$ cat src/rtl/seq_control_unit_pkg.sv
// Shared definitions for the sequencing control unit: opcode encodings,
// FSM state type and opcode classification helpers.
package cu_pkg;

    localparam logic [2:0] OP_ADD = 3'd0;
    localparam logic [2:0] OP_SUB = 3'd1;
    localparam logic [2:0] OP_AND = 3'd2;
    localparam logic [2:0] OP_OR  = 3'd3;
    localparam logic [2:0] OP_XOR = 3'd4;
    localparam logic [2:0] OP_MUL = 3'd5;
    localparam logic [2:0] OP_DIV = 3'd6;
    localparam logic [2:0] OP_CMP = 3'd7;

    typedef enum logic [2:0] {
        ST_IDLE,
        ST_DECODE,
        ST_EXEC,
        ST_WAIT,
        ST_WB,
        ST_ERR
    } cu_state_t;

    function automatic logic is_iterative(input logic [2:0] op);
        return (op == OP_MUL) || (op == OP_DIV);
    endfunction

    // Callers zero-extend the opcode, so wide opcode buses are handled uniformly.
    function automatic logic is_legal(input logic [31:0] op);
        return op < 32'd8;
    endfunction

endpackage

$ cat src/rtl/seq_control_unit_if.sv
// Instruction handshake, ALU control and status bundle of the control unit.
// The unit itself uses the slave modport; the fetch/ALU side uses master.
interface seq_control_unit_if #(
    parameter int OPCODE_W  = 3,
    parameter int ALU_SEL_W = 3,
    parameter int CNT_W     = 16
);
    logic                 instr_valid;
    logic                 instr_ready;
    logic [OPCODE_W-1:0]  opcode;
    logic [ALU_SEL_W-1:0] alu_sel;
    logic                 alu_start;
    logic                 alu_done;
    logic                 reg_we;
    logic                 flag_we;
    logic                 err;
    logic                 busy;
    logic [CNT_W-1:0]     retired_cnt;

    modport master (
        output instr_valid, opcode, alu_done,
        input  instr_ready, alu_sel, alu_start, reg_we, flag_we, err, busy, retired_cnt
    );

    modport slave (
        input  instr_valid, opcode, alu_done,
        output instr_ready, alu_sel, alu_start, reg_we, flag_we, err, busy, retired_cnt
    );
endinterface

$ cat src/rtl/seq_control_unit_watchdog.sv
// WAIT-state timeout counter; compiled only when CU_TIMEOUT_EN is defined.
// Counts consecutive WAIT cycles and flags the TIMEOUT_CYCLES-th one.
`ifdef CU_TIMEOUT_EN
module cu_watchdog #(
    parameter int TIMEOUT_CYCLES = 64
) (
    input  logic clk,
    input  logic rst,
    input  logic wait_i,
    output logic expired_o
);
    localparam int W = $clog2(TIMEOUT_CYCLES + 1);

    logic [W-1:0] cnt_q, cnt_d;

    // Leaving WAIT clears the count, so every entry starts from zero.
    always_comb begin
        cnt_d = '0;
        if (wait_i) cnt_d = cnt_q + 1'b1;
    end

    always_ff @(posedge clk) begin
        if (rst) cnt_q <= '0;
        else     cnt_q <= cnt_d;
    end

    assign expired_o = wait_i && (cnt_q == W'(TIMEOUT_CYCLES - 1));
endmodule
`endif

$ cat src/rtl/seq_control_unit.sv
// Multi-cycle opcode sequencer: IDLE/DECODE/EXEC/WAIT/WB/ERR FSM driving the ALU
// select, iterative-op start and write strobes. CU_TIMEOUT_EN adds a WAIT watchdog.
module seq_control_unit
    import cu_pkg::*;
#(
    parameter int OPCODE_W       = 3,
    parameter int ALU_SEL_W      = 3,
    parameter int CNT_W          = 16,
    parameter int TIMEOUT_CYCLES = 64
) (
    input  logic              clk,
    input  logic              rst,
    seq_control_unit_if.slave bus
);
    cu_state_t           state_q, state_d;
    logic [OPCODE_W-1:0] opcode_q, opcode_d;
    logic [CNT_W-1:0]    retired_q, retired_d;
    logic [2:0]          op3;
    logic                legal;
    logic                timeout;

    assign op3   = opcode_q[2:0];
    assign legal = is_legal(32'(opcode_q));

`ifdef CU_TIMEOUT_EN
    cu_watchdog #(.TIMEOUT_CYCLES(TIMEOUT_CYCLES)) u_watchdog (
        .clk       (clk),
        .rst       (rst),
        .wait_i    (state_q == ST_WAIT),
        .expired_o (timeout)
    );
`else
    logic unused_timeout_cfg;
    assign unused_timeout_cfg = ^TIMEOUT_CYCLES;
    assign timeout            = 1'b0;
`endif

    always_comb begin
        state_d   = state_q;
        opcode_d  = opcode_q;
        retired_d = retired_q;
        case (state_q)
            ST_IDLE: begin
                if (bus.instr_valid) begin
                    opcode_d = bus.opcode;
                    state_d  = ST_DECODE;
                end
            end
            ST_DECODE: begin
                if (!legal)                 state_d = ST_ERR;
                else if (is_iterative(op3)) state_d = ST_WAIT;
                else                        state_d = ST_EXEC;
            end
            ST_EXEC: state_d = ST_WB;
            // A done on the timeout cycle still completes the instruction.
            ST_WAIT: begin
                if (bus.alu_done)  state_d = ST_WB;
                else if (timeout)  state_d = ST_ERR;
            end
            ST_WB: begin
                retired_d = retired_q + 1'b1;
                state_d   = ST_IDLE;
            end
            ST_ERR:  state_d = ST_IDLE;
            default: state_d = ST_IDLE;
        endcase
    end

    always_ff @(posedge clk) begin
        if (rst) begin
            state_q   <= ST_IDLE;
            opcode_q  <= '0;
            retired_q <= '0;
        end else begin
            state_q   <= state_d;
            opcode_q  <= opcode_d;
            retired_q <= retired_d;
        end
    end

    // Outputs are decoded from registered state only; instr_ready also gates on rst.
    assign bus.instr_ready = (state_q == ST_IDLE) && !rst;
    assign bus.busy        = (state_q != ST_IDLE);
    assign bus.alu_sel     = (state_q == ST_IDLE) ? '0 : ALU_SEL_W'(op3);
    assign bus.alu_start   = (state_q == ST_DECODE) && legal && is_iterative(op3);
    assign bus.reg_we      = (state_q == ST_WB) && (op3 != OP_CMP);
    assign bus.flag_we     = (state_q == ST_WB) && (op3 == OP_CMP);
    assign bus.err         = (state_q == ST_ERR);
    assign bus.retired_cnt = retired_q;
endmodule

$ cat src/flat_wrapper.sv
// flat-port wrapper written by rule: the top's interface ports become plain ports
module seq_control_unit_flat import cu_pkg::*;
#(
    parameter int OPCODE_W       = 3,
    parameter int ALU_SEL_W      = 3,
    parameter int CNT_W          = 16,
    parameter int TIMEOUT_CYCLES = 64
)
  (clk, rst, bus_instr_valid, bus_opcode, bus_alu_done, bus_instr_ready, bus_alu_sel, bus_alu_start, bus_reg_we, bus_flag_we, bus_err, bus_busy, bus_retired_cnt);
  seq_control_unit_if #(.OPCODE_W(OPCODE_W), .ALU_SEL_W(ALU_SEL_W), .CNT_W(CNT_W)) bus_i ();
  input  logic clk;
  input  logic rst;
  input wire logic [$bits(bus_i.instr_valid)-1:0] bus_instr_valid;
  input wire logic [$bits(bus_i.opcode)-1:0] bus_opcode;
  input wire logic [$bits(bus_i.alu_done)-1:0] bus_alu_done;
  output wire logic [$bits(bus_i.instr_ready)-1:0] bus_instr_ready;
  output wire logic [$bits(bus_i.alu_sel)-1:0] bus_alu_sel;
  output wire logic [$bits(bus_i.alu_start)-1:0] bus_alu_start;
  output wire logic [$bits(bus_i.reg_we)-1:0] bus_reg_we;
  output wire logic [$bits(bus_i.flag_we)-1:0] bus_flag_we;
  output wire logic [$bits(bus_i.err)-1:0] bus_err;
  output wire logic [$bits(bus_i.busy)-1:0] bus_busy;
  output wire logic [$bits(bus_i.retired_cnt)-1:0] bus_retired_cnt;
  assign bus_i.instr_valid = bus_instr_valid;
  assign bus_i.opcode = bus_opcode;
  assign bus_i.alu_done = bus_alu_done;
  assign bus_instr_ready = bus_i.instr_ready;
  assign bus_alu_sel = bus_i.alu_sel;
  assign bus_alu_start = bus_i.alu_start;
  assign bus_reg_we = bus_i.reg_we;
  assign bus_flag_we = bus_i.flag_we;
  assign bus_err = bus_i.err;
  assign bus_busy = bus_i.busy;
  assign bus_retired_cnt = bus_i.retired_cnt;
  seq_control_unit #(.OPCODE_W(OPCODE_W), .ALU_SEL_W(ALU_SEL_W), .CNT_W(CNT_W), .TIMEOUT_CYCLES(TIMEOUT_CYCLES)) u_core (.clk(clk), .rst(rst), .bus(bus_i));
endmodule
$ cat config.mk
export PLATFORM = asap7
export DESIGN_NAME = seq_control_unit_flat
export DESIGN_NICKNAME = d
export VERILOG_FILES = /design/src/rtl/seq_control_unit_pkg.sv /design/src/rtl/seq_control_unit_if.sv /design/src/rtl/seq_control_unit_watchdog.sv /design/src/rtl/seq_control_unit.sv /design/src/flat_wrapper.sv
export SDC_FILE = /design/constraint.sdc
export NUM_CORES = 1
export LEC_CHECK = 0
export ABC_AREA = 0
export BUFFER_PORTS_ARGS = -buffer_cell BUFx2_ASAP7_75t_R
export CAP_MARGIN = 10
export CORE_MARGIN = 1
export CORE_UTILIZATION = 45
export CORNER = BC
export CTS_CLUSTER_SIZE = 12
export DETAILED_ROUTE_END_ITERATION = 8
export PLACE_DENSITY = 0.69
export SYNTH_ARGS = -nofsm -noshare
export SYNTH_HDL_FRONTEND = slang
export SYNTH_SLANG_ARGS = --single-unit
$ cat constraint.sdc
# times in ps, capacitances in fF
create_clock -name clk -period 240 [get_ports clk]
set_input_delay 48 -clock clk [delete_from_list [all_inputs] [get_ports clk]]
set_output_delay 48 -clock clk [all_outputs]
set_load 3 [all_outputs]
* Yosys cells after proc, flatten, opt, wreduce, memory -nomap -nowiden
Index checks and enable logic that the tools add are counted.
** Word-level totals
- Bits in registers :: 22
- Input bits :: 7
- Output and inout port bits :: 25
- Logic and storage cells :: 30
** Cells by class
- Add/sub/neg operators :: 1
- Equality and inequality tests :: 11
- Mux-type cells :: 5
- Reductions and logical operators :: 10
** Operator list (number)
- $add 16x1->16 const B :: 1
- $eq 3x3->1 const B :: 5
- $pmux 3 s4 :: 1
- $mux 3 :: 3
- $eq 3x2->1 const B :: 2
- $logic_and 1x1->1 :: 4
- $ne 2x2->1 const B :: 2
- $reduce_and 2->1 :: 2
- $eq 3x1->1 const B :: 1
- $logic_not 3->1 :: 1
- $ne 3x3->1 const B :: 1
- $reduce_bool 3->1 :: 1
- $logic_not 1->1 :: 1
- $logic_or 1x1->1 :: 1
- $mux 1 :: 1

* Longest topological paths before layout
Gate-level depths: netlist of the first run.
- Word-level depth :: 4
- Mapped depth :: 6
- Depth with buffers taken out :: 4

* Worst setup path after synthesis of the first run
No wires, ideal clock.
- Path type :: register -> register
- From :: reg u_core.state_q[2]
- To :: reg u_core.retired_q[10] (netlist: u_core.bus.retired_cnt[10])
- Setup time :: 15.0 ps
- Arrival time :: 160.2 ps
- Required time :: 225.0 ps
- Slack :: 64.8 ps
- Cell stages (with the launch flop) :: 6
- Buffers on the path :: 1
- Clock period less this slack :: 175.2 ps
- Path through :: DFFHQNx1 -> OR2x2 -> OR3x1 -> BUFx6f -> OR5x1 -> AOI21x1
** On the way
- Longest elaborated chain between the ends :: 1
** Ends and longest elaborated chain
- start: declaration :: RTL line seq_control_unit.sv:15 : cu_state_t state_q, state_d;
- start signal: assignment :: RTL line seq_control_unit.sv:75 : state_q <= state_d;
- $eq 3x3->1 :: RTL line seq_control_unit.sv:42 : case (state_q)
- end signal: assignment :: RTL line seq_control_unit.sv:77 : retired_q <= retired_d;
- end: declaration :: RTL line seq_control_unit.sv:17 : logic [CNT_W-1:0] retired_q, retired_d;
No other way between the ends.
A chain may end at the register's enable or synchronous reset.

* Final worst setup path of the first run
- From :: reg u_core.state_q[1]
- To :: out bus_instr_ready
** On the way
- Longest elaborated chain between the ends :: 2
** Ends and longest elaborated chain
- $logic_not 3->1 :: RTL line seq_control_unit.sv:82 : assign bus.instr_ready = (state_q == ST_IDLE) && !rst;
- $logic_and 1x1->1 :: RTL line seq_control_unit.sv:82
- end: declaration :: RTL line flat_wrapper.sv:16 : output wire logic [$bits(bus_i.instr_ready)-1:0] bus_instr_ready;
No other way between the ends.

==> results.json, run 1 <==
{
  "slew_at_the_pin_with_the_worst_max_slew_slack_ps": 65.2,
  "synthToLayoutAreaGrowth_pct": 19.6,
  "core_region_area_um2": 35.9,
  "io_pins": 32,
  "cts_made_buffers": 3,
  "postSynthNetCount": 144,
  "max-clock-path-buffers": 2,
  "ys_seq_area_share_pct": 38.3,
  "worst_endpoint_data_arrival_time_ps": 175,
  "nFillCells": 206,
  "leakage_nw": 12.0,
  "rel_slew_slack_pct": 79.6,
  "routed_wirelength_normalized_by_instance_count_um": 1.41,
  "power_frac_seq_pct": 58.8,
  "grt_first_pass_wirelength_um": 504,
  "report.final.slew_viol_count": 0,
  "vias": 1250,
  "count_of_maximum_capacitance_violations": 0,
  "sequential_cell_area_um2": 6.42,
  "maximum_number_of_pins_on_one_net_before_global_route_repair": 21,
  "max_freq_mhz": 4490,
  "power.switching_fraction_pct": 28.4,
  "combinationalPowerShare_pct": 19.1,
  "unrepaired_setup_endpoints_after_global_routing": "no",
  "final_net_count": 175,
  "die_height_um": 8.10,
  "yosys_warnings": 1,
  "cts_tree": "done",
  "vias_per_cell": 5.95,
  "reg2reg_to": "u_core.bus.retired_cnt[12]",
  "core.rowCount": 22,
  "grt.overflow.total": 0,
  "finalHoldWorstSlack_ps": 31.4,
  "final_worst_path_period_share_pct": 92.8,
  "track_usage_pct": 5.80,
  "hold_path.class": "in -> reg",
  "syn_inst": 137,
  "die_area_um2": 65.6,
  "clkSlewWorstSetupHoldPaths_ps": 25,
  "initial_utilization_pct": 46.6,
  "ir_drop_worst_case_vdd_uv": 3450,
  "internal_power_of_the_cells_w": 0.000185,
  "cts-resized-gates": 0,
  "detailroute.wirelength.m3_um": 136,
  "top_signal_layer_used": "M5",
  "die_x_um": 8.10,
  "worst-r2r-cell-count": 4,
  "power.density_nw_per_um2": 12900,
  "detail_route.wirelength.m2_um": 123,
  "detailedRoute.firstIterationViolations": 25,
  "antenna_cells_inserted": 0,
  "async_reset_ff_share_pct": 0,
  "io_buffers": 31,
  "dp.final_hpwl_um": 234,
  "worstPathRequired_ps": 192,
  "ys_dominant_reg_cell": "DFFHQNx1_ASAP7_75t_R",
  "post_cts.repair.setup_buffers": 0,
  "start_kind": "flop",
  "worst_hold_path.num_cells": 2,
  "worstSetupEndpointType": "output port",
  "min_from": "bus_opcode[1]",
  "p_sw_w": 0.0000734,
  "setup_total_negative_slack_ps": 0,
  "combined_area_of_the_multi_input_logic_cells_um2": 8.73,
  "worst_clock_skew_ps": 2.02,
  "drt_pre_antenna_iters": 2,
  "detailroute.wirelength.m4_um": 24,
  "timing_hold_violations_final": 0,
  "ant_nets": 0,
  "most_frequent_standard_cell_in_the_layout_excluding_fill_and_tap_cells": "BUFx2_ASAP7_75t_R",
  "cts_hold_repair.buffers": 0,
  "finalWorstPathRequiredPeriod_ps": 223,
  "power_frac_clock_pct": 22.1,
  "clock_root_buffer_master": "BUFx2_ASAP7_75t_R",
  "drt-total-wl_um": 296,
  "layout_common_cells": "34 x BUFx2_ASAP7_75t_R, 24 x INVx1_ASAP7_75t_R, 22 x DFFHQNx1_ASAP7_75t_R",
  "ff2ff_setup_slack_ps": 46,
  "drive_gt1_share_pct": 39.2,
  "report.final.setup_viol": 0,
  "yosys_register_bits": 22,
  "worst_r2r_startpoint": "u_core.state_q[2]",
  "yosys.cell_types.count": 30,
  "holdPathEnd": "u_core.op3[1]",
  "grt_pass1_vias": 1231,
  "synthesis.area_um2": 16.7,
  "critical_path_class": "reg -> out",
  "remaining_drc_errors": 0,
  "worstSkewPairLatency_ps": 34,
  "syn-mean-instance-area_um2": 0.122,
  "clock_sink_count": 22,
  "ctsHtreeMaxLevel": 1,
  "status": "completed",
  "critical_path.max_fanout": 8,
  "gp_congestion": 0.480
}
-- metrics by stage --
stage                     setup WS, ps  std cells  power (W)  area [µm²]  util [%]
after global placement            51.0        207   0.000206        19.8      55.1
after detailed placement          48.8        207   0.000207        19.8      55.1
after CTS                         17.4        210   0.000260        20.0      55.7
after floorplan                   64.9        137   0.000198        16.7         -
final                             17.3        210   0.000258        20.0      55.7
after global routing              11.6        210   0.000266        20.0      55.7
-- how the worst max path moves through the flow --
stage | start | end | cells after the start
final | u_core.state_q[1] | bus_instr_ready | 3
after global routing | u_core.state_q[1] | bus_instr_ready | 3
after CTS | u_core.state_q[1] | bus_instr_ready | 3
after detailed placement | u_core.state_q[2] | u_core.bus.retired_cnt[10] | 4
after global placement | u_core.state_q[2] | u_core.bus.retired_cnt[10] | 4
after floorplan | u_core.state_q[2] | u_core.bus.retired_cnt[10] | 5
-- synth_stat cells, types with 2 or more instances --
cell | instances | share of area (%)
NOR2x1_ASAP7_75t_R | 6 | 3.1
BUFx2_ASAP7_75t_R | 3 | 1.3
AND2x2_ASAP7_75t_R | 5 | 2.6
DFFHQNx1_ASAP7_75t_R | 22 | 38
INVx1_ASAP7_75t_R | 24 | 6.3
AO21x1_ASAP7_75t_R | 4 | 2.1
OR4x1_ASAP7_75t_R | 3 | 1.8
NAND2x1_ASAP7_75t_R | 5 | 2.6
OR2x2_ASAP7_75t_R | 8 | 4.2
AND4x1_ASAP7_75t_R | 2 | 1.2
XNOR2x2_ASAP7_75t_R | 2 | 1.9
AND3x2_ASAP7_75t_R | 2 | 1.2
AND3x1_ASAP7_75t_R | 10 | 5.2
OR3x2_ASAP7_75t_R | 2 | 1.2
OR5x1_ASAP7_75t_R | 3 | 2.1
OA211x2_ASAP7_75t_R | 6 | 4.2
OAI21x1_ASAP7_75t_R | 6 | 4.2
OAI22x1_ASAP7_75t_R | 2 | 1.7
OR3x1_ASAP7_75t_R | 10 | 5.2
AOI21x1_ASAP7_75t_R | 2 | 1.4
-- logic make-up (layout without fill, tap and decap cells) --
logic type	after synthesis	after routing	share of synthesized area [%]
AO/OA/AOI/OAI	22	22	15.5
XOR/XNOR	3	3	2.87
buffers and inverters	30	59	9.49
flip-flops	22	22	38.3
AND/OR/NAND/NOR	60	60	33.8
-- per-layer routing --
metal / GRT usage [%] / vias up
M1: - / 519
M6: 0 / 0
M7: 0 / -
M3: 10.5 / 73
M4: 2.25 / 24
M5: 2.42 / 0
M2: 13.4 / 634
-- area by class of cell --
| cell class | instances | area share, % |
|---|---|---|
| sequential | 22 | 32.0 |
| tap | 44 | 6.41 |
| timing repair buffer | 31 | 11.3 |
| multi-input combinational | 85 | 43.6 |
| inverter | 25 | 5.54 |
| clock buffer | 3 | 1.09 |
-- power by group through the flow --
stage / combinational [W] / sequential, W / clock, W
2_1_floorplan: 0.0000425 / 0.000156 / 0
3_3_place_gp: 0.0000491 / 0.000157 / 0
3_5_place_dp: 0.0000495 / 0.000157 / 0
4_1_cts: 0.0000497 / 0.000152 / 0.0000581
5_1_grt: 0.0000516 / 0.000152 / 0.0000624
6_report: 0.0000495 / 0.000152 / 0.0000570
-- worst max-delay path: stages, from the launching register on --
cell and delay [ps]:
DFFHQNx1_ASAP7_75t_R 60, AND3x1_ASAP7_75t_R 41, AND2x2_ASAP7_75t_R 22, BUFx2_ASAP7_75t_R 16
-- sequential cells by signal, summed over array words and instances (netlist names) --
register                cells
u_core.op3                  3
u_core.state_q              3
u_core.bus.retired_cnt     16
Power figures use the tool's default switching activity.
==> run 2: changes to the inputs <==
--- a/config.mk
+++ b/config.mk
@@ -13,6 +13,7 @@
 export CORNER = BC
 export CTS_CLUSTER_SIZE = 12
 export DETAILED_ROUTE_END_ITERATION = 8
+export GPL_TIMING_DRIVEN = 0
 export PLACE_DENSITY = 0.69
 export SYNTH_ARGS = -nofsm -noshare
 export SYNTH_HDL_FRONTEND = slang
==> run 2 against run 1 <==
  * Worst hold slack worse by 1.4 ps
  * Cell count is 2.9% higher
  * First-iteration DRC count is 4.0% higher
  * Non-clock buffer count is 5 higher
  * Die area stayed put
  * Via count is 1.4% higher
  * Worst setup slack better by 0.66 ps
  * Highest routed layer unchanged
==> results.json, run 2 (synthesis results as in run 1) <==
{
  "grt.overflow.total": 0,
  "initial_utilization_pct": 46.6,
  "preCtsSetupSlack_ps": 56.4,
  "grt_first_pass_wirelength_um": 501,
  "cts_tree": "done",
  "count_of_maximum_capacitance_violations": 0,
  "die_height_um": 8.10,
  "drt_pre_antenna_iters": 2,
  "report.final.setup_viol": 0,
  "max-clock-path-buffers": 2,
  "power.density_nw_per_um2": 13400,
  "vias_per_cell": 5.87,
  "antenna_cells_inserted": 0,
  "leakage_nw": 12.7,
  "routed_wirelength_normalized_by_instance_count_um": 1.40,
  "synthToLayoutAreaGrowth_pct": 23.2,
  "drt-total-wl_um": 303,
  "die_area_um2": 65.6,
  "worstSetupEndpointType": "output port",
  "worst_clock_skew_ps": 2.61,
  "path_buf_inv": 2,
  "ir_drop_worst_case_vdd_uv": 4140,
  "most_frequent_standard_cell_in_the_layout_excluding_fill_and_tap_cells": "BUFx2_ASAP7_75t_R",
  "slew_at_the_pin_with_the_worst_max_slew_slack_ps": 42.8,
  "worst_hold_path.num_cells": 2,
  "timing.critical_path.slowest_cell_delay_ps": 57,
  "reg2reg_to": "u_core.bus.retired_cnt[12]",
  "vias": 1267,
  "critical-path-top-delay-family": "flip-flops",
  "die_x_um": 8.10,
  "remaining_drc_errors": 0,
  "gp_congestion": 0.474,
  "io_buffers": 31,
  "ant_nets": 0,
  "ctsHtreeMaxLevel": 1,
  "grt_pass1_vias": 1229,
  "nFillCells": 233,
  "timing_hold_violations_final": 0,
  "hold_path.class": "in -> reg",
  "maximum_number_of_pins_on_one_net_before_global_route_repair": 13,
  "unrepaired_setup_endpoints_after_global_routing": "no",
  "core.rowCount": 22,
  "final_net_count": 180,
  "cts-resized-gates": 0,
  "finalWorstPathRequiredPeriod_ps": 222,
  "final_worst_path_period_share_pct": 92.5,
  "worst-r2r-cell-count": 5,
  "utilization_pct": 57.4,
  "post_cts.repair.setup_buffers": 0,
  "core_region_area_um2": 35.9,
  "finalHoldWorstSlack_ps": 30.0,
  "worstPathRequired_ps": 192,
  "cts_hold_repair.buffers": 0,
  "critical_path_class": "reg -> out",
  "clkSlewWorstSetupHoldPaths_ps": 28,
  "setup_total_negative_slack_ps": 0,
  "largest_register_ffs": 16,
  "drive_gt1_share_pct": 41.3,
  "clock_sink_count": 22,
  "critPathMostFrequentCell": "BUFx2_ASAP7_75t_R",
  "critical_path.max_fanout": 8,
  "status": "completed",
  "worstSkewPairLatency_ps": 35,
  "crit_chain": "AND3x1 > BUFx2 > AND2x2 > BUFx2",
  "clock_root_buffer_master": "BUFx2_ASAP7_75t_R",
  "rel_slew_slack_pct": 86.6,
  "postLayoutSetupSlackWorst_ps": 18.0,
  "io_pins": 32,
  "worst_r2r_startpoint": "u_core.state_q[2]",
  "track_usage_pct": 5.76,
  "start_kind": "flop",
  "cts_made_buffers": 3,
  "min_from": "bus_opcode[0]",
  "max_freq_mhz": 4500,
  "detailedRoute.firstIterationViolations": 26,
  "holdPathEnd": "u_core.op3[0]",
  "worst_endpoint_data_arrival_time_ps": 174,
  "layout_common_cells": "37 x BUFx2_ASAP7_75t_R, 24 x INVx1_ASAP7_75t_R, 22 x DFFHQNx1_ASAP7_75t_R",
  "dp.final_hpwl_um": 241,
  "cpMaxStageDelayCell": "DFFHQNx1_ASAP7_75t_R",
  "report.final.slew_viol_count": 0,
  "ff2ff_setup_slack_ps": 54
}
-- run 2: worst max path at each step --
| stage | to | slack [ps] | startpoint | depth (start not counted) |
|---|---|---|---|---|
| finish | bus_instr_ready | 18 | u_core.state_q[2] | 4 |
| floorplan | u_core.bus.retired_cnt[10] | 65 | u_core.state_q[2] | 5 |
| detailed placement | u_core.bus.retired_cnt[10] | 56 | u_core.state_q[2] | 5 |
| CTS | bus_instr_ready | 18 | u_core.state_q[2] | 4 |
| global route | bus_instr_ready | 12 | u_core.state_q[2] | 4 |
| global placement | u_core.bus.retired_cnt[10] | 57 | u_core.state_q[2] | 5 |
-- run 2: layer usage --
layer | vias up | wire (µm) | track usage, %
M4 | 25 | 24 | 2.43
M2 | 645 | 122 | 12.5
M6 | 0 | 0 | 0
M5 | 0 | 14 | 2.29
M1 | 530 | - | -
M3 | 67 | 141 | 11.1
M7 | - | 0 | 0
-- run 2: where the power goes --
part           internal [W]  switching (W)
Combinational     0.0000257      0.0000283
Sequential         0.000145     0.00000597
Clock             0.0000271      0.0000438
Total              0.000197      0.0000781
-- run 2: worst register-to-register path, stage by stage (launching register included) --
cell and delay (ps):
DFFHQNx1_ASAP7_75t_R 56, OR2x2_ASAP7_75t_R 30, OR3x1_ASAP7_75t_R 25, BUFx6f_ASAP7_75t_R 17
OR3x2_ASAP7_75t_R 34, OAI22x1_ASAP7_75t_R 14
-- run 2: cell type report --
class                      instances  area [µm²]  area share (%)
buffer                             5       0.481            2.33
clock buffer                       4       0.335            1.63
timing repair buffer              31        2.26            11.0
tap                               44        1.28            6.22
sequential                        22        6.42            31.1
multi-input combinational         85        8.73            42.4
inverter                          25        1.11            5.37
-- run 2: stage by stage --
stage | instances | total power (W) | cell area (µm²)
after floorplan | 137 | 0.000198 | 16.7
after global placement | 212 | 0.000210 | 20.3
after detailed placement | 212 | 0.000210 | 20.3
after CTS | 216 | 0.000277 | 20.6
after global routing | 216 | 0.000283 | 20.6
final | 216 | 0.000276 | 20.6
